This run uses the IHP SG13G2 PDK with a modified .lib file. The gates' delay, capacitance and power values were changed, so the results differ from those of the original IHP SG13G2. The other PDK files (.lef, .gds, wire RC) are unchanged.

--- config.mk ---
export PLATFORM = ihp-sg13g2
export DESIGN_NAME = load_store_unit
export DESIGN_NICKNAME = d
export VERILOG_FILES = /design/src/rtl/load_store_unit.sv
export SDC_FILE = /design/constraint.sdc
export NUM_CORES = 1
export LEC_CHECK = 0
export BUFFER_PORTS_ARGS = -buffer_cell sg13g2_buf_4
export CAP_MARGIN = 20
export CORE_ASPECT_RATIO = 1.4
export CORE_MARGIN = 20
export CORE_UTILIZATION = 53
export DETAILED_ROUTE_END_ITERATION = 6
export HOLD_SLACK_MARGIN = 0.06
export LIB_FILES = /design/modified/sg13g2_stdcell_typ_1p20V_25C.lib
export PLACE_DENSITY = 0.9
export SYNTH_ARGS = -nofsm -noshare
export SYNTH_HDL_FRONTEND = slang
export SYNTH_SLANG_ARGS = --single-unit
--- constraint.sdc ---
create_clock -name clock -period 1.01 [get_ports clock]
set_input_delay 0.202 -clock clock [delete_from_list [all_inputs] [get_ports clock]]
set_output_delay 0.202 -clock clock [all_outputs]
set_load 0.1 [all_outputs]
--- src/rtl/load_store_unit.sv ---
// Load/store unit: validates a CPU memory access, issues one word-aligned
// valid/ready bus request, formats store lanes and sign/zero-extends loads.
module load_store_unit #(
  parameter int unsigned TIMEOUT_CYCLES = 255
) (
  input  logic        clock,
  input  logic        reset_n,
  input  logic        start,
  input  logic [3:0]  memory_control,
  input  logic [31:0] address,
  input  logic [31:0] write_data,
  output logic        busy,
  output logic        done,
  output logic [31:0] read_data,
  output logic [1:0]  fault_code,
  output logic        bus_valid,
  input  logic        bus_ready,
  output logic        bus_write,
  output logic [31:0] bus_address,
  output logic [3:0]  bus_byte_enable,
  output logic [31:0] bus_write_data,
  input  logic [31:0] bus_read_data
);

  typedef enum logic [1:0] {
    ST_IDLE     = 2'd0,
    ST_REQUEST  = 2'd1,
    ST_COMPLETE = 2'd2
  } state_e;

  localparam logic [7:0] TIMEOUT_LIMIT = 8'(TIMEOUT_CYCLES);

  localparam logic [1:0] FAULT_OK       = 2'b00;
  localparam logic [1:0] FAULT_MISALIGN = 2'b01;
  localparam logic [1:0] FAULT_CONTROL  = 2'b10;
  localparam logic [1:0] FAULT_TIMEOUT  = 2'b11;

  // memory_control = {u, h, b, w}; invalid control outranks misalignment
  function automatic logic [1:0] decode_fault(input logic [3:0] mc, input logic [1:0] a);
    logic u, h, b, w;
    logic [1:0] res;
    {u, h, b, w} = mc;
    if ((h & b) | (u & w) | (u & ~h & ~b)) begin
      res = FAULT_CONTROL;
    end else if ((h & a[0]) | (~h & ~b & (a != 2'b00))) begin
      res = FAULT_MISALIGN;
    end else begin
      res = FAULT_OK;
    end
    return res;
  endfunction

  function automatic logic [3:0] lane_mask(input logic h, input logic b, input logic [1:0] a);
    logic [3:0] res;
    case ({h, b})
      2'b01:   res = 4'b0001 << a;
      2'b10:   res = 4'b0011 << {a[1], 1'b0};
      default: res = 4'b1111;
    endcase
    return res;
  endfunction

  function automatic logic [31:0] store_data(input logic h, input logic b, input logic [31:0] wd);
    logic [31:0] res;
    case ({h, b})
      2'b01:   res = {4{wd[7:0]}};
      2'b10:   res = {2{wd[15:0]}};
      default: res = wd;
    endcase
    return res;
  endfunction

  function automatic logic [31:0] load_extract(input logic [2:0] uhb, input logic [1:0] a,
                                               input logic [31:0] rd);
    logic [7:0]  byte_s;
    logic [15:0] half_s;
    logic [31:0] res;
    case (a)
      2'd0:    byte_s = rd[7:0];
      2'd1:    byte_s = rd[15:8];
      2'd2:    byte_s = rd[23:16];
      default: byte_s = rd[31:24];
    endcase
    half_s = a[1] ? rd[31:16] : rd[15:0];
    case (uhb[1:0])
      2'b01:   res = {{24{~uhb[2] & byte_s[7]}}, byte_s};
      2'b10:   res = {{16{~uhb[2] & half_s[15]}}, half_s};
      default: res = rd;
    endcase
    return res;
  endfunction

  state_e      state_q, state_d;
  logic [7:0]  cnt_q, cnt_d;
  logic [31:0] read_data_q, read_data_d;
  logic [1:0]  fault_q, fault_d;
  logic        bus_write_q, bus_write_d;
  logic [31:0] bus_addr_q, bus_addr_d;
  logic [3:0]  be_q, be_d;
  logic [31:0] wdata_q, wdata_d;
  logic [2:0]  ctrl_q, ctrl_d;
  logic [1:0]  lane_q, lane_d;
  logic [1:0]  fault_s;

  // Next-state and datapath capture
  always_comb begin
    state_d     = state_q;
    cnt_d       = cnt_q;
    read_data_d = read_data_q;
    fault_d     = fault_q;
    bus_write_d = bus_write_q;
    bus_addr_d  = bus_addr_q;
    be_d        = be_q;
    wdata_d     = wdata_q;
    ctrl_d      = ctrl_q;
    lane_d      = lane_q;
    fault_s     = decode_fault(memory_control, address[1:0]);
    case (state_q)
      ST_IDLE: begin
        if (start) begin
          read_data_d = 32'd0;
          fault_d     = fault_s;
          cnt_d       = 8'd0;
          if (fault_s != FAULT_OK) begin
            state_d = ST_COMPLETE;
          end else begin
            state_d     = ST_REQUEST;
            bus_write_d = memory_control[0];
            bus_addr_d  = {address[31:2], 2'b00};
            be_d        = lane_mask(memory_control[2], memory_control[1], address[1:0]);
            wdata_d     = memory_control[0] ?
                          store_data(memory_control[2], memory_control[1], write_data) : 32'd0;
            ctrl_d      = memory_control[3:1];
            lane_d      = address[1:0];
          end
        end else begin
          state_d = ST_IDLE;
        end
      end
      ST_REQUEST: begin
        // A handshake in the same cycle as the timeout still completes cleanly
        if (bus_ready) begin
          if (!bus_write_q) begin
            read_data_d = load_extract(ctrl_q, lane_q, bus_read_data);
          end else begin
            read_data_d = read_data_q;
          end
          fault_d = FAULT_OK;
          state_d = ST_COMPLETE;
        end else if ((cnt_q + 8'd1) == TIMEOUT_LIMIT) begin
          cnt_d   = cnt_q + 8'd1;
          fault_d = FAULT_TIMEOUT;
          state_d = ST_COMPLETE;
        end else begin
          cnt_d = cnt_q + 8'd1;
        end
      end
      ST_COMPLETE: begin
        state_d = ST_IDLE;
      end
      default: begin
        state_d = ST_IDLE;
      end
    endcase
  end

  // State and output registers
  always_ff @(posedge clock or negedge reset_n) begin
    if (!reset_n) begin
      state_q     <= ST_IDLE;
      cnt_q       <= 8'd0;
      read_data_q <= 32'd0;
      fault_q     <= 2'b00;
      bus_write_q <= 1'b0;
      bus_addr_q  <= 32'd0;
      be_q        <= 4'd0;
      wdata_q     <= 32'd0;
      ctrl_q      <= 3'd0;
      lane_q      <= 2'd0;
    end else begin
      state_q     <= state_d;
      cnt_q       <= cnt_d;
      read_data_q <= read_data_d;
      fault_q     <= fault_d;
      bus_write_q <= bus_write_d;
      bus_addr_q  <= bus_addr_d;
      be_q        <= be_d;
      wdata_q     <= wdata_d;
      ctrl_q      <= ctrl_d;
      lane_q      <= lane_d;
    end
  end

  assign busy            = (state_q != ST_IDLE);
  assign done            = (state_q == ST_COMPLETE);
  assign bus_valid       = (state_q == ST_REQUEST);
  assign read_data       = read_data_q;
  assign fault_code      = fault_q;
  assign bus_write       = bus_write_q;
  assign bus_address     = bus_addr_q;
  assign bus_byte_enable = be_q;
  assign bus_write_data  = wdata_q;

endmodule

--- ihp-sg13g2_excerpts/config.mk ---
# From ihp-sg13g2/config.mk (excerpt)
# A value set with ?= is a default, which the design's own settings replace.
export DONT_USE_CELLS += \
sg13g2_lgcp_1 \
sg13g2_sighold \
sg13g2_slgcp_1 \
sg13g2_dfrbp_2
export IO_PLACER_V ?= Metal2
export IO_PLACER_H ?= Metal3
export MIN_ROUTING_LAYER    ?= Metal2
export MAX_ROUTING_LAYER    ?= Metal5
--- ihp-sg13g2_excerpts/tech.lef ---
# From ihp-sg13g2/lef/sg13g2_tech.lef (excerpt)
LAYER Metal1
  TYPE ROUTING ;
  DIRECTION HORIZONTAL ;
  PITCH 0.42 ;
  WIDTH 0.16 ;
END Metal1
LAYER Metal2
  TYPE ROUTING ;
  DIRECTION VERTICAL ;
  PITCH 0.48 ;
  WIDTH 0.20 ;
END Metal2
LAYER Metal3
  TYPE ROUTING ;
  DIRECTION HORIZONTAL ;
  PITCH 0.42 ;
  WIDTH 0.20 ;
END Metal3
LAYER Metal4
  TYPE ROUTING ;
  DIRECTION VERTICAL ;
  PITCH 0.48 ;
  WIDTH 0.20 ;
END Metal4
LAYER Metal5
  TYPE ROUTING ;
  DIRECTION HORIZONTAL ;
  PITCH 0.42 ;
  WIDTH 0.20 ;
END Metal5
# From ihp-sg13g2/lef/sg13g2_stdcell.lef (excerpt)
SITE CoreSite
  CLASS CORE ;
  SIZE 0.48 BY 3.78 ;
END CoreSite
--- ihp-sg13g2_excerpts/setRC.tcl ---
# From ihp-sg13g2/setRC.tcl (excerpt)
# Resistance in kohm and capacitance in pF, per um of wire. Final timing uses extracted values instead.
set_layer_rc -layer Metal2 -resistance 2.53519E-03 -capacitance 1.69121E-04
set_layer_rc -layer Metal3 -resistance 1.54329E-03 -capacitance 1.82832E-04
set_layer_rc -layer Metal4 -resistance 6.31424E-04 -capacitance 1.66454E-04
set_layer_rc -layer Metal5 -resistance 6.84051E-04 -capacitance 8.57431E-05
set_wire_rc -signal -resistance 2.07259E-03 -capacitance 1.73072E-04
set_wire_rc -clock -resistance 2.48603E-03 -capacitance 1.44812E-04
--- ihp-sg13g2_excerpts/modified/cells.lib ---
/* Modified .lib (not the original IHP SG13G2 values) */
/* Excerpt of the modified library that the flow read. Cells: for some kinds of gate, the type with
   the most instances after synthesis of run 1. Some cells of the worst setup path after synthesis
   of run 1 are included. Some of that path's arcs have their delay table, with only the index
   points near the path's slews and loads. Further tables are examples, with their first few index
   points only. Everything else is left out. */
/* /design/modified/sg13g2_stdcell_typ_1p20V_25C.lib (modified) */
library (sg13g2_stdcell_typ_1p20V_25C) {
  delay_model : table_lookup;
  capacitive_load_unit (1,pf);
  leakage_power_unit : "1pW";
  time_unit : "1ns";
  voltage_unit : "1V";
  input_threshold_pct_fall : 50;
  input_threshold_pct_rise : 50;
  nom_voltage : 1.2;
  output_threshold_pct_fall : 50;
  output_threshold_pct_rise : 50;
  slew_lower_threshold_pct_fall : 20;
  slew_lower_threshold_pct_rise : 20;
  slew_upper_threshold_pct_fall : 80;
  slew_upper_threshold_pct_rise : 80;
  power_lut_template (POWER_7x7ds1) {
    variable_1 : input_transition_time;
    variable_2 : total_output_net_capacitance;
  }
  lu_table_template (TIMING_DELAY_7x7ds1) {
    variable_1 : input_net_transition;
    variable_2 : total_output_net_capacitance;
  }
  power_lut_template (passive_POWER_7x1ds1) {
    variable_1 : input_transition_time;
  }
  cell (sg13g2_a21oi_1) {
    area : 9.072;
    cell_leakage_power : 42.3565;
    pin (Y) {
      direction : "output";
      function : "!((A1*A2)+B1)";
      timing () {
        related_pin : "A1";
        timing_sense : negative_unate;
        timing_type : combinational;
        cell_rise (TIMING_DELAY_7x7ds1) {
          index_1 ("0.0186, 0.0966");
          index_2 ("0.001, 0.0234, 0.039");
          values ( \
            "0.0501939, 0.191212, 0.287548", \
            "0.0777331, 0.225943, 0.322732" \
          );
        }
      }
    }
    pin (A1) {
      direction : "input";
      capacitance : 0.00235086;
    }
    pin (A2) {
      direction : "input";
      capacitance : 0.0023786;
    }
    pin (B1) {
      direction : "input";
      capacitance : 0.00224507;
    }
  }
  cell (sg13g2_and2_1) {
    area : 9.072;
    cell_leakage_power : 67.4289;
    pin (X) {
      direction : "output";
      function : "(A*B)";
      timing () {
        related_pin : "A";
        timing_sense : positive_unate;
        timing_type : combinational;
        cell_rise (TIMING_DELAY_7x7ds1) {
          index_1 ("0.0186, 0.0966");
          index_2 ("0.001, 0.0234, 0.039");
          values ( \
            "0.0709383, 0.144538, 0.1913", \
            "0.105381, 0.180022, 0.226703" \
          );
        }
      }
    }
    pin (A) {
      direction : "input";
      capacitance : 0.00266969;
    }
    pin (B) {
      direction : "input";
      capacitance : 0.00266293;
    }
  }
  cell (sg13g2_buf_1) {
    area : 7.2576;
    cell_leakage_power : 80.5314;
    pin (X) {
      direction : "output";
      function : "A";
      timing () {
        related_pin : "A";
        timing_sense : positive_unate;
        timing_type : combinational;
        cell_rise (TIMING_DELAY_7x7ds1) {
          index_1 ("0.0186, 0.0966, 0.174");
          index_2 ("0.0234, 0.039");
          values ( \
            "0.0910989, 0.125524", \
            "0.11789, 0.152371", \
            "0.134915, 0.169331" \
          );
        }
      }
    }
    pin (A) {
      direction : "input";
      capacitance : 0.00212759;
    }
  }
  cell (sg13g2_dfrbpq_1) {
    area : 48.9888;
    cell_leakage_power : 178.681;
    pin (Q) {
      direction : "output";
      function : "IQ";
      timing () {
        related_pin : "CLK";
        timing_sense : non_unate;
        timing_type : rising_edge;
        cell_rise (TIMING_DELAY_7x7ds1) {
          index_1 ("0.0186, 0.0966");
          index_2 ("0.039, 0.0648, 0.108, 0.18");
          values ( \
            "0.172167, 0.218882, 0.296585, 0.42605", \
            "0.197037, 0.24352, 0.321274, 0.450821" \
          );
        }
      }
    }
    pin (CLK) {
      direction : "input";
      capacitance : 0.00285277;
      internal_power () {
        rise_power (passive_POWER_7x1ds1) {
          index_1 ("0.0186, 0.0966");
          values ( \
            "0.017233, 0.0166304" \
          );
        }
      }
    }
    pin (D) {
      direction : "input";
      capacitance : 0.00146221;
    }
    pin (RESET_B) {
      direction : "input";
      capacitance : 0.00523926;
    }
    ff (IQ,IQN) {
      clear : "RESET_B'";
      clocked_on : "CLK";
      next_state : "D";
    }
  }
  cell (sg13g2_inv_1) {
    area : 5.4432;
    cell_leakage_power : 35.2818;
    pin (Y) {
      direction : "output";
      function : "!(A)";
      timing () {
        related_pin : "A";
        timing_sense : negative_unate;
        timing_type : combinational;
        cell_rise (TIMING_DELAY_7x7ds1) {
          index_1 ("0.0186, 0.0966");
          index_2 ("0.001, 0.0234, 0.039");
          values ( \
            "0.0168631, 0.0696155, 0.105072", \
            "0.0326634, 0.104451, 0.14132" \
          );
        }
      }
    }
    pin (A) {
      direction : "input";
      capacitance : 0.0029248;
    }
  }
  cell (sg13g2_mux2_1) {
    area : 18.144;
    cell_leakage_power : 150.267;
    pin (X) {
      direction : "output";
      function : "(!S*A0)+(S*A1)";
      timing () {
        related_pin : "A0";
        timing_sense : positive_unate;
        timing_type : combinational;
        cell_rise (TIMING_DELAY_7x7ds1) {
          index_1 ("0.0186, 0.0966");
          index_2 ("0.001, 0.0234, 0.039");
          values ( \
            "0.0777625, 0.147273, 0.190965", \
            "0.112718, 0.182556, 0.226343" \
          );
        }
      }
      internal_power () {
        related_pin : "S";
        rise_power (POWER_7x7ds1) {
          index_1 ("0.0186, 0.0966, 0.174");
          index_2 ("0.001, 0.0234, 0.039");
          values ( \
            "0.012889, 0.0134295, 0.0134685", \
            "0.0127593, 0.0132724, 0.0133553", \
            "0.012715, 0.0131275, 0.013215" \
          );
        }
      }
    }
    pin (A0) {
      direction : "input";
      capacitance : 0.00272494;
    }
    pin (A1) {
      direction : "input";
      capacitance : 0.00282692;
    }
    pin (S) {
      direction : "input";
      capacitance : 0.0049493;
    }
  }
  cell (sg13g2_nand3_1) {
    area : 9.072;
    cell_leakage_power : 54.9264;
    pin (Y) {
      direction : "output";
      function : "!(A*B*C)";
      timing () {
        related_pin : "C";
        timing_sense : negative_unate;
        timing_type : combinational;
        cell_rise (TIMING_DELAY_7x7ds1) {
          index_1 ("0.0186, 0.0966");
          index_2 ("0.001, 0.0234");
          values ( \
            "0.021029, 0.064249", \
            "0.0413749, 0.0935266" \
          );
        }
      }
      internal_power () {
        related_pin : "C";
        rise_power (POWER_7x7ds1) {
          index_1 ("0.0186, 0.0966, 0.174");
          index_2 ("0.001, 0.0234");
          values ( \
            "0.00211882, 0.00212955", \
            "0.00192754, 0.00203343", \
            "0.0019815, 0.00198262" \
          );
        }
      }
    }
    pin (A) {
      direction : "input";
      capacitance : 0.00302376;
    }
    pin (B) {
      direction : "input";
      capacitance : 0.00315996;
    }
    pin (C) {
      direction : "input";
      capacitance : 0.00312813;
    }
  }
  cell (sg13g2_nor2_1) {
    area : 7.2576;
    cell_leakage_power : 47.2664;
    pin (Y) {
      direction : "output";
      function : "!(A+B)";
      timing () {
        related_pin : "A";
        timing_sense : negative_unate;
        timing_type : combinational;
        cell_rise (TIMING_DELAY_7x7ds1) {
          index_1 ("0.0186, 0.0966");
          index_2 ("0.001, 0.0234");
          values ( \
            "0.0318804, 0.131417", \
            "0.0498641, 0.15507" \
          );
        }
      }
    }
    pin (A) {
      direction : "input";
      capacitance : 0.00252376;
    }
    pin (B) {
      direction : "input";
      capacitance : 0.00242282;
    }
  }
  cell (sg13g2_o21ai_1) {
    area : 9.072;
    cell_leakage_power : 81.0496;
    pin (Y) {
      direction : "output";
      function : "!((A1+A2)*B1)";
      timing () {
        related_pin : "A1";
        timing_sense : negative_unate;
        timing_type : combinational;
        cell_rise (TIMING_DELAY_7x7ds1) {
          index_1 ("0.0186, 0.0966, 0.174");
          index_2 ("0.001, 0.0234");
          values ( \
            "0.0795414, 0.266116", \
            "0.113464, 0.304678", \
            "0.135522, 0.33768" \
          );
        }
      }
    }
    pin (A1) {
      direction : "input";
      capacitance : 0.00293325;
    }
    pin (A2) {
      direction : "input";
      capacitance : 0.00290632;
    }
    pin (B1) {
      direction : "input";
      capacitance : 0.00279238;
    }
  }
  cell (sg13g2_or2_1) {
    area : 9.072;
    pin (X) {
      direction : "output";
      function : "(A+B)";
      timing () {
        related_pin : "A";
        timing_sense : positive_unate;
        timing_type : combinational;
        cell_rise (TIMING_DELAY_7x7ds1) {
          index_1 ("0.174, 0.3294");
          index_2 ("0.001, 0.0234, 0.039");
          values ( \
            "0.123372, 0.194107, 0.239724", \
            "0.159797, 0.232524, 0.278033" \
          );
        }
      }
    }
    pin (A) {
      direction : "input";
      capacitance : 0.00232062;
    }
    pin (B) {
      direction : "input";
      capacitance : 0.00215929;
    }
  }
  cell (sg13g2_or3_1) {
    area : 12.7008;
    cell_leakage_power : 54.8653;
    pin (X) {
      direction : "output";
      function : "(A+B+C)";
    }
    pin (A) {
      direction : "input";
      capacitance : 0.00243858;
    }
    pin (B) {
      direction : "input";
      capacitance : 0.00237597;
    }
    pin (C) {
      direction : "input";
      capacitance : 0.0022589;
    }
  }
  cell (sg13g2_tielo) {
    area : 7.2576;
    cell_leakage_power : 45.1214;
    pin (L_LO) {
      direction : "output";
      function : "0";
    }
  }
  cell (sg13g2_xnor2_1) {
    area : 14.5152;
    cell_leakage_power : 128.546;
    pin (Y) {
      direction : "output";
      function : "!(A^B)";
      timing () {
        related_pin : "A";
        timing_sense : non_unate;
        timing_type : combinational;
        cell_rise (TIMING_DELAY_7x7ds1) {
          index_1 ("0.0186, 0.0966");
          index_2 ("0.001, 0.0234, 0.039");
          values ( \
            "0.0369893, 0.126762, 0.187916", \
            "0.0557177, 0.148636, 0.210038" \
          );
        }
      }
    }
    pin (A) {
      direction : "input";
      capacitance : 0.004385;
    }
    pin (B) {
      direction : "input";
      capacitance : 0.00396888;
    }
  }
}
# results with the modified .lib
== Use of the excerpt's cells after synthesis of run 1 ==
{| class="wikitable"
|+ Cells by type
! cell type !! number !! area (um^2)
|-
| dfrbpq_1 || 116 || 5,682.7
|-
| mux2_1 || 115 || 2,086.6
|-
| nand3_1 || 65 || 589.7
|-
| o21ai_1 || 42 || 381.0
|-
| and2_1 || 38 || 344.7
|-
| a21oi_1 || 23 || 208.7
|-
| inv_1 || 23 || 125.2
|-
| buf_1 || 17 || 123.4
|-
| nor2_1 || 8 || 58.1
|-
| xnor2_1 || 4 || 58.1
|-
| or3_1 || 3 || 38.1
|-
| or2_1 || 3 || 27.2
|-
| tielo || 1 || 7.3
|-
| other types (20) || 112 || 1,620.0
|-
| all cells || 570 || 11,350.7
|}

== Cell delays on the worst setup path before layout of run 1 ==
OpenSTA, ideal clock, no wires.

* Path kind: register to register
* Clock arrival at the launching flip-flop: 0.0000 ns

{| class="wikitable"
|+ Arcs
! cell type !! arc !! edges !! input slew (ns) !! output load (pF) !! cell delay (ns) !! arrival at the output (ns)
|-
| dfrbpq_1 || CLK to Q || rise to rise || 0.0000 || 0.1076 || 0.2899 || 0.2899
|-
| or2_1 || A to X || rise to rise || 0.2864 || 0.0036 || 0.1582 || 0.4481
|-
| buf_4 || A to X || rise to rise || 0.0367 || 0.0177 || 0.0744 || 0.5226
|-
| buf_4 || A to X || rise to rise || 0.0282 || 0.0312 || 0.0796 || 0.6021
|-
| buf_1 || A to X || rise to rise || 0.0380 || 0.0326 || 0.1180 || 0.7201
|-
| nand3_1 || C to Y || rise to fall || 0.1111 || 0.0030 || 0.0662 || 0.7863
|-
| nand3_1 || C to Y || fall to rise || 0.0612 || 0.0014 || 0.0331 || 0.8194
|}

* Arrival: 0.8194 ns
* Required time: 0.9342 ns
* Setup slack: 0.1148 ns

# results with the modified .lib
==> metrics.csv, run 1 <==
stage,metric,value,unit
run_status,outcome,"finished, violations left",
run_status,failing checks,fanout limit,
die,die footprint,0.0349,mm2
grt,first-pass GRT wire length,44200,um
critical_path,Crit. End Element,flip-flop,
detailed_routing,via count,5769,
logic_synthesis,top cell type's share of synthesized area,50.1,%
grt,pin count of the biggest net entering global routing,17,
clocking,Sink Count,116,
critical_path,crit path launch type,flip-flop,
grt,initial antenna violation count,0,
sta,"Setup violations, final",0,
die,I/O Pins,210,
sta,max-slew violations,0,
die,num tapcells,0,
grt,all-layer global routing usage,11.5,%
die,initial core utilization,54.1,%
final_layout,Layout Utilization,76.3,%
final_layout,fill count,761,
clocking,CTS tree,built,
critical_path,R2R Setup Slk,40,ps
critical_path,Slowest Stage Delay on Critical Path,150,ps
logic_synthesis,sequential area share after synthesis,50.1,%
logic_synthesis,Syn Area/Cell,19.9,um2
placement,Port Buffers,207,
logic_synthesis,synth top area cells,"dfrbpq_1 (50%), mux2_1 (18%), nand3_1 (5.2%), buf_16 (3.6%), o21ai_1 (3.4%)",
final_layout,antenna cell count,0,
die,core area,0.0210,mm2
placement,gpl congestion,0.599,
clocking,clk buf depth,3,
grt,vias in the first global route,5680,
clocking,H-Tree Depth,5,
detailed_routing,Detailed Route WL,30300,um
logic_synthesis,cell taking the most area after synthesis,dfrbpq_1,
sta,Fmax achieved,1030,MHz
logic_synthesis,cells after synthesis,570,
sta,final hold violation count,0,
critical_path,CP Cell Sequence,"nor2_1, buf_1, nand2_1, buf_1, buf_1, nand3_1, nand3_1",
detailed_routing,initial DRC count,537,
logic_synthesis,synth unique cells,33,
sta,Least-Margin Pin Slew,251,ps
sta,max-fanout violation count,1,
critical_path,Critical Path AT,1160,ps
min_path,HP Class,in2async,
detailed_routing,post-route ant nets,0,
critical_path,critical path class,reg2reg,
detailed_routing,DRC violations left,0,
placement,dpl hpwl,22600,um
logic_synthesis,#FFs+latches synth,116,
die,DIE WIDTH,164,um
logic_synthesis,Synth Warn #,1,
final_layout,"Area growth, synth to finish",41.0,%
critical_path,CP Max Fanout,8,
sta,Max-slew headroom,90.0,%
sta,clk_skew,5.28,ps
pwr,Static Leakage,0.341,uW
detailed_routing,vias per cell,6.48,
sta,Tmin final,974,ps
grt,total grt overflow,0,
pwr,PD cells,2000,mW/mm2
final_layout,share of layout cells above drive strength 1,33.8,%
die,Die H,213,um
sta,crit share post-route,96.4,%
clocking,Worst-path clk slew,20,ps
detailed_routing,drt pass-1 iters,5,
logic_synthesis,Post-Synthesis Cell Area,0.0114,mm2
die,Rows,45,
detailed_routing,DR WL/cell,34.0,um
clocking,Num CTS Buffers,49,
clocking,Worst-Skew Late Latency,270,ps
clocking,clock root cell,buf_8,
critical_path,cell mode on critical path,buf_1,
critical_path,Crit path required time,1190,ps
sta,Hold Slack,81.7,ps
flow_run,Max Cap Viol,0,
pwr,Peak VDD IR,106,mV
final_layout,nets,984,
critical_path,slowest CP cell,nand2_1,
## metrics by stage
| stage | instance area, um2 | power (uW) | worst slack, ps | setup TNS [ps] | std cells |
|---|---|---|---|---|---|
| 5_1_grt | 16000 | 32600 | -7.98 | -7.98 | 890 |
| 3_3_place_gp | 14400 | 22800 | -32.3 | -751 | 825 |
| 4_1_cts | 16000 | 31900 | 12.7 | 0 | 888 |
| 2_1_floorplan | 11400 | 19900 | 115 | 0 | 571 |
| 6_report | 16000 | 32000 | 36.0 | 0 | 890 |
| 3_5_place_dp | 14400 | 22900 | -60.8 | -1390 | 825 |
## what timing repair did
item,CTS,global route
setup buffers,0,2
setup endpoints to repair,0,15
gates resized for setup,0,5
hold endpoints to repair,2,0
hold buffers,2,0
## cell type report
class	count	area, um2	area share [%]
inverter	23	125	0.782
clock inverter	12	65.3	0.408
multi-input combinational	377	4650	29.0
timing repair buffer	311	3960	24.8
sequential	116	5680	35.5
tie	2	14.5	0.0907
clock buffer	49	1500	9.40
## cell usage after synthesis, drive strengths merged
cell type and instances:
or3 3, o21ai 42, xor2 1, nand2 17
nand3b 1, nand2b 4, nand4 10, buf 53
dfrbpq 116, inv 23, a21o 2, nor2b 7
a21oi 24, mux4 1, or2 3, nor4 2
and4 1, nor2 8, xnor2 4, a221oi 18
tielo 1, nand3 65, and2 38, a22oi 6
mux2 115, nor3 5
## worst paths after layout
kind / cells after the start / to / startpoint
max in group asynchronous: 3 / bus_write_data[1] / reset_n
worst max-delay path: 7 / read_data[25] / state_q[0]
min in group clock: 3 / read_data[18] / bus_read_data[18]
worst min-delay path: 1 / cnt_q[2] / reset_n
worst max register to register: 7 / read_data[25] / state_q[0]
worst min register to register: 2 / read_data[16] / read_data[16]
## critical path: cells and delay by family, from the launching register on
family        cells  cell delay (ps)
buf+inv           3              360
flops             1              130
simple gates      4              380
## power breakdown
part | switching, uW | internal, uW
clock network | 1870 | 7010
registers | 649 | 12600
logic | 6040 | 3780
## cells in the final DEF, fill, tap and decap left out, types with 3 or more instances in the layout
| cell type | Yosys | final |
|---|---|---|
| a21oi_1 | 23 | 23 |
| a221oi_1 | 18 | 18 |
| a22oi_1 | 6 | 6 |
| and2_1 | 38 | 38 |
| buf_1 | 17 | 61 |
| buf_16 | 9 | 16 |
| buf_2 | 16 | 29 |
| buf_4 | 5 | 214 |
| buf_8 | 6 | 38 |
| dfrbpq_1 | 116 | 116 |
| inv_1 | 23 | 35 |
| mux2_1 | 115 | 115 |
| nand2_1 | 16 | 16 |
| nand2b_1 | 4 | 4 |
| nand3_1 | 65 | 65 |
| nand4_1 | 10 | 10 |
| nor2_1 | 8 | 8 |
| nor2b_1 | 6 | 5 |
| nor3_1 | 5 | 5 |
| o21ai_1 | 42 | 42 |
| or2_1 | 3 | 3 |
| or3_1 | 3 | 3 |
| xnor2_1 | 4 | 4 |
## sequential cells by signal, indices dropped and copies added, names as in the netlist
name,flops
fault_code,2
bus_write,1
bus_byte_enable,4
read_data,32
ctrl_q,3
bus_address,30
bus_write_data,32
state_q,2
cnt_q,8
lane_q,2
## cell families after synthesis
group | Yosys count | share of synthesized area (%)
compound gates | 92 | 8.42
xor+xnor | 5 | 0.639
buf+inv | 76 | 8.95
simple gates | 164 | 13.1
flops | 116 | 50.1
mux | 116 | 18.7
other cells | 1 | 0.0639
## per-layer routing
layer	global-route usage [%]	routed length, um
Metal2	30.8	15800
Metal3	15.9	12300
Metal4	1.13	2120
Metal5	0	35
(Power assumes the default switching activity.)
==> run 2: changes to the inputs <==
==> constraint.sdc (replaced) <==
create_clock -name clock -period 1.01 [get_ports clock]
set_input_delay 0.202 -clock clock [delete_from_list [all_inputs] [get_ports clock]]
set_output_delay 0.202 -clock clock [all_outputs]
set_load 0.02 [all_outputs]
# results with the modified .lib
==> run 2 against run 1 <==
- the flow still finishes with violations (fanout limit)
- highest routed layer unchanged
- clock power hardly changed
- first-iteration DRC count is 2.8% higher
- via count is 0.10% higher
==> metrics.csv, run 2 (synthesis results as in run 1) <==
stage,metric,value,unit
critical_path,Slowest Stage Delay on Critical Path,150,ps
detailed_routing,via count,5775,
sta,Fmax achieved,1030,MHz
die,core area,0.0210,mm2
pwr,total power,28200,uW
sta,"Setup violations, final",0,
placement,DP Worst Slack,-60.8,ps
final_layout,share of layout cells above drive strength 1,33.7,%
die,die footprint,0.0349,mm2
grt,pin count of the biggest net entering global routing,17,
grt,first-pass GRT wire length,44200,um
pwr,Static Leakage,0.341,uW
sta,crit share post-route,95.9,%
critical_path,Crit path required time,1190,ps
critical_path,CP Max Fanout,8,
critical_path,Crit. End Element,flip-flop,
final_layout,"commonest non-fill, non-tap cell in the layout",buf_4,
placement,post-place instance area,0.0144,mm2
grt,all-layer global routing usage,11.5,%
critical_path,worst path buffer plus inverter count,3,
die,num tapcells,0,
final_layout,Final Cell Area,0.0160,mm2
run_status,outcome,"finished, violations left",
clocking,H-Tree Depth,5,
placement,dpl hpwl,22600,um
sta,final hold violation count,0,
pwr,Peak VDD IR,99.1,mV
sta,Max-slew headroom,89.7,%
sta,Tmin final,968,ps
clocking,clock root cell,buf_8,
detailed_routing,DRC violations left,0,
die,initial core utilization,54.1,%
detailed_routing,vias per cell,6.49,
die,DIE WIDTH,164,um
critical_path,critical path class,reg2reg,
sta,clk_skew,5.13,ps
critical_path,cell mode on critical path,buf_1,
clocking,CTS tree,built,
pwr,PD cells,1760,mW/mm2
critical_path,slowest CP cell,nand2_1,
final_layout,fill count,762,
critical_path,"CP delay by family, top",simple AND/OR/NAND/NOR gates,
detailed_routing,DR WL/cell,34.0,um
clocking,Worst-path clk slew,20,ps
critical_path,CP Cell Sequence,"nor2_1, buf_1, nand2_1, buf_1, buf_1, nand3_1, nand3_1",
final_layout,most frequent cells in the layout,"buf_4 (214), dfrbpq_1 (116), mux2_1 (115)",
sta,Least-Margin Pin Slew,259,ps
detailed_routing,initial DRC count,552,
detailed_routing,Detailed Route WL,30300,um
min_path,HP Class,in2async,
sta,max-slew violations,0,
placement,Port Buffers,207,
flow_run,Max Cap Viol,0,
detailed_routing,drt pass-1 iters,5,
sta,max-fanout violation count,1,
detailed_routing,post-route ant nets,0,
final_layout,nets,984,
sta,Final WS setup,41.6,ps
clocking,Sink Count,116,
grt,total grt overflow,0,
critical_path,crit path launch type,flip-flop,
clocking,clk buf depth,3,
sta,Fin Setup TNS,0,ps
clocking,Worst-Skew Late Latency,270,ps
die,I/O Pins,210,
final_layout,"Area growth, synth to finish",41.0,%
final_layout,antenna cell count,0,
run_status,failing checks,fanout limit,
die,Rows,45,
grt,initial antenna violation count,0,
placement,gpl congestion,0.599,
grt,vias in the first global route,5680,
clocking,Num CTS Buffers,49,
critical_path,Critical Path AT,1150,ps
die,Die H,213,um
## run 2: cell count changes in the layout (fill, tap and decap cells not counted)
cell and change:
nor2b_1 +1, nor2b_2 -1
## run 2: final timing paths
path                                    from                end  slack (ps)  cells after the start
setup / recovery                  state_q[0]      read_data[25]          40                      7
hold / removal                       reset_n           cnt_q[2]          80                      1
setup reg to reg                  state_q[0]      read_data[25]          40                      7
hold reg to reg                read_data[16]      read_data[16]         210                      2
max in group asynchronous            reset_n  bus_write_data[1]         600                      3
min in group clock         bus_read_data[18]      read_data[18]          80                      3
## run 2: report_power, final
part	switching [uW]	internal [uW]
registers	649	12600
logic	2380	3640
clock network	1870	7010
total	4900	23300
## run 2: timing repair
item / CTS / global route
setup endpoints to repair: 0 / 14
endpoints found under the hold margin: 2 / 0
gates resized for setup: 0 / 4
setup buffers: 0 / 2
hold buffers: 2 / 0
## run 2: final cells by class
class / instances / area [um2] / share of cell area [%]
Tie cell: 2 / 14.5 / 0.0907
Clock buffer: 49 / 1500 / 9.40
Clock inverter: 12 / 65.3 / 0.408
Multi-Input combinational cell: 377 / 4640 / 29.0
Sequential cell: 116 / 5680 / 35.5
Inverter: 23 / 125 / 0.782
Timing Repair Buffer: 311 / 3960 / 24.8
## run 2: metal layers
metal   track usage, %  routed length [um]  vias to the layer above
Metal2            30.8               15700                     2686
Metal4            1.13                2160                       15
Metal5               0                  31                        -
Metal3            15.9               12300                      311
Metal1               -                   -                     2763
## run 2: worst reg2reg max path: stages (launching register included)
cell and delay (ps):
dfrbpq_1 130, nor2_1 80, buf_1 100, nand2_1 150, buf_1 130, buf_1 130, nand3_1 60, nand3_1 90
## run 2: through the flow
stage          hold slack, ps  utilization (%)  cells
2_1_floorplan             200                -    571
3_3_place_gp              198             68.5    825
3_5_place_dp              201             68.5    825
4_1_cts                  65.8             76.1    888
5_1_grt                  62.4             76.2    890
6_report                 81.6             76.2    890
==> run 3: changes to the inputs <==
--- a/config.mk
+++ b/config.mk
@@ -13,7 +13,7 @@
 export DETAILED_ROUTE_END_ITERATION = 6
 export HOLD_SLACK_MARGIN = 0.06
 export LIB_FILES = /design/modified/sg13g2_stdcell_typ_1p20V_25C.lib
-export PLACE_DENSITY = 0.9
+export PLACE_DENSITY_LB_ADDON = 0.15
 export SYNTH_ARGS = -nofsm -noshare
 export SYNTH_HDL_FRONTEND = slang
 export SYNTH_SLANG_ARGS = --single-unit
# results with the modified .lib
==> run 3 against run 2 <==
- the run still ends with fanout limit unresolved
- global-route usage decreased by 0.42 points
- maximum frequency increased by 1.0%
- power decreased by 0.34%
- combinational power about the same
- register-to-register slack about the same
- critical path depth decreased by 1
- setup slack improved by 9.6 ps
- critical path type unchanged
- critical endpoint is now read_data[21]
- highest routed layer is now Metal4
==> metrics.csv, run 3 (synthesis results as in run 1) <==
stage,metric,value,unit
run_status,outcome,"finished, violations left",
run_status,failing checks,fanout limit,
placement,Port Buffers,207,
grt,total grt overflow,0,
sta,Fmax achieved,1040,MHz
die,die footprint,0.0349,mm2
placement,gpl congestion,0.603,
die,initial core utilization,54.1,%
critical_path,CP Max Fanout,8,
sta,clk_skew,10.1,ps
pwr,Static Leakage,0.321,uW
detailed_routing,Metal4 routed WL,1140,um
grt,vias in the first global route,5742,
die,num tapcells,0,
critical_path,Crit. End Element,flip-flop,
final_layout,share of layout cells above drive strength 1,32.5,%
clocking,CTS tree,built,
final_layout,Layout Utilization,77.7,%
die,I/O Pins,210,
sta,max-slew violations,0,
final_layout,nets,998,
critical_path,critical path class,reg2reg,
sta,RSZ-0062 raised after global routing,false,
grt,pin count of the biggest net entering global routing,17,
grt,all-layer global routing usage,11.1,%
sta,Least-Margin Pin Slew,273,ps
detailed_routing,drt pass-1 iters,5,
pwr,PD cells,1720,mW/mm2
sta,Tmin final,959,ps
placement,DP Cell Count,826,
final_layout,"commonest non-fill, non-tap cell in the layout",buf_4,
detailed_routing,DRC violations left,0,
placement,dpl hpwl,22300,um
detailed_routing,Metal2 Wirelength,15300,um
die,core area,0.0210,mm2
detailed_routing,initial DRC count,414,
clocking,Worst-Skew Late Latency,270,ps
sta,Max-slew headroom,89.1,%
final_layout,Finished Layout Cells,904,
clocking,clk buf depth,3,
clocking,H-Tree Depth,5,
clocking,Num CTS Buffers,49,
flow_run,Max Cap Viol,0,
critical_path,Crit path required time,1200,ps
detailed_routing,DR WL/cell,31.6,um
die,Rows,45,
sta,"Setup violations, final",0,
sta,crit share post-route,94.9,%
detailed_routing,Detailed Route WL,28600,um
detailed_routing,post-route ant nets,0,
final_layout,antenna cell count,0,
grt,initial antenna violation count,0,
die,DIE WIDTH,164,um
clocking,Sink Count,116,
die,Die H,213,um
final_layout,most frequent cells in the layout,"buf_4 (210), mux2_1 (115), dfrbpq_1 (115)",
sta,final hold violation count,0,
detailed_routing,Metal3 wire length,12200,um
detailed_routing,vias per cell,6.13,
final_layout,fill count,813,
pwr,Peak VDD IR,54.7,mV
sta,max-fanout violation count,1,
clocking,Worst-path clk slew,20,ps
grt,first-pass GRT wire length,42800,um
final_layout,"Area growth, synth to finish",43.6,%
detailed_routing,via count,5542,
min_path,HP Class,in2reg,
critical_path,Critical Path AT,1150,ps
clocking,clock root cell,buf_8,
critical_path,crit path launch type,flip-flop,
## run 3: cell count changes in the layout (fill, tap and decap cells not counted), sizes merged
cell,change
dlygate4sd2,+2
buf,+4
dlygate4sd3,+8
## run 3: repair_timing
action / CTS / global route
endpoints found under the setup margin: 0 / 12
endpoints found under the hold margin: 13 / 2
setup buffers: 0 / 5
gates resized for setup: 0 / 8
hold buffers: 10 / 2
## run 3: through the flow
stage,hold slack [ps],area [um2],power [uW],TNS [ps],setup WS (ps)
2_1_floorplan,200,11400,16200,0,119
3_3_place_gp,198,14500,19100,0,3.86
3_5_place_dp,199,14500,19200,-279,-40.0
4_1_cts,60.5,16200,28100,0,0.911
5_1_grt,63.0,16300,28800,0,8.97
6_report,91.1,16300,28100,0,51.2
## run 3: worst max-delay path: stages (launching register included)
cell and delay, ps:
dfrbpq_2 150, mux4_1 260, a22oi_1 120, or3_1 160, buf_8 80, buf_8 60
nand3_1 60
## run 3: layer usage
| layer | global-route usage (%) | part of all wire [%] |
|---|---|---|
| Metal5 | 0 | 0 |
| Metal4 | 0.415 | 4.0 |
| Metal3 | 16.4 | 43 |
| Metal2 | 28.9 | 53 |
## run 3: worst paths after layout
kind / start / end / slack, ps / cells past startpoint
setup / recovery: lane_q[1] / read_data[21] / 50 / 6
hold reg to reg: read_data[16] / read_data[16] / 210 / 2
hold / removal: bus_read_data[29] / read_data[29] / 90 / 3
max in group asynchronous: reset_n / bus_write_data[18] / 610 / 3
setup reg to reg: lane_q[1] / read_data[21] / 50 / 6
min in group asynchronous: reset_n / read_data[13] / 150 / 2
## run 3: layout make-up
type                       count  area (um2)  share of cell area, %
sequential                   116        5680                   34.9
tie                            2        14.5                 0.0890
clock buffer                  49        1500                   9.23
timing repair buffer         325        4260                   26.1
inverter                      23         125                  0.768
clock inverter                12        65.3                  0.401
multi-input combinational    377        4650                   28.5
## run 3: report_power, final
part / switching [uW] / internal, uW
Sequential: 619 / 12600
Clock: 1820 / 7010
Combinational: 2280 / 3720
Total: 4720 / 23400
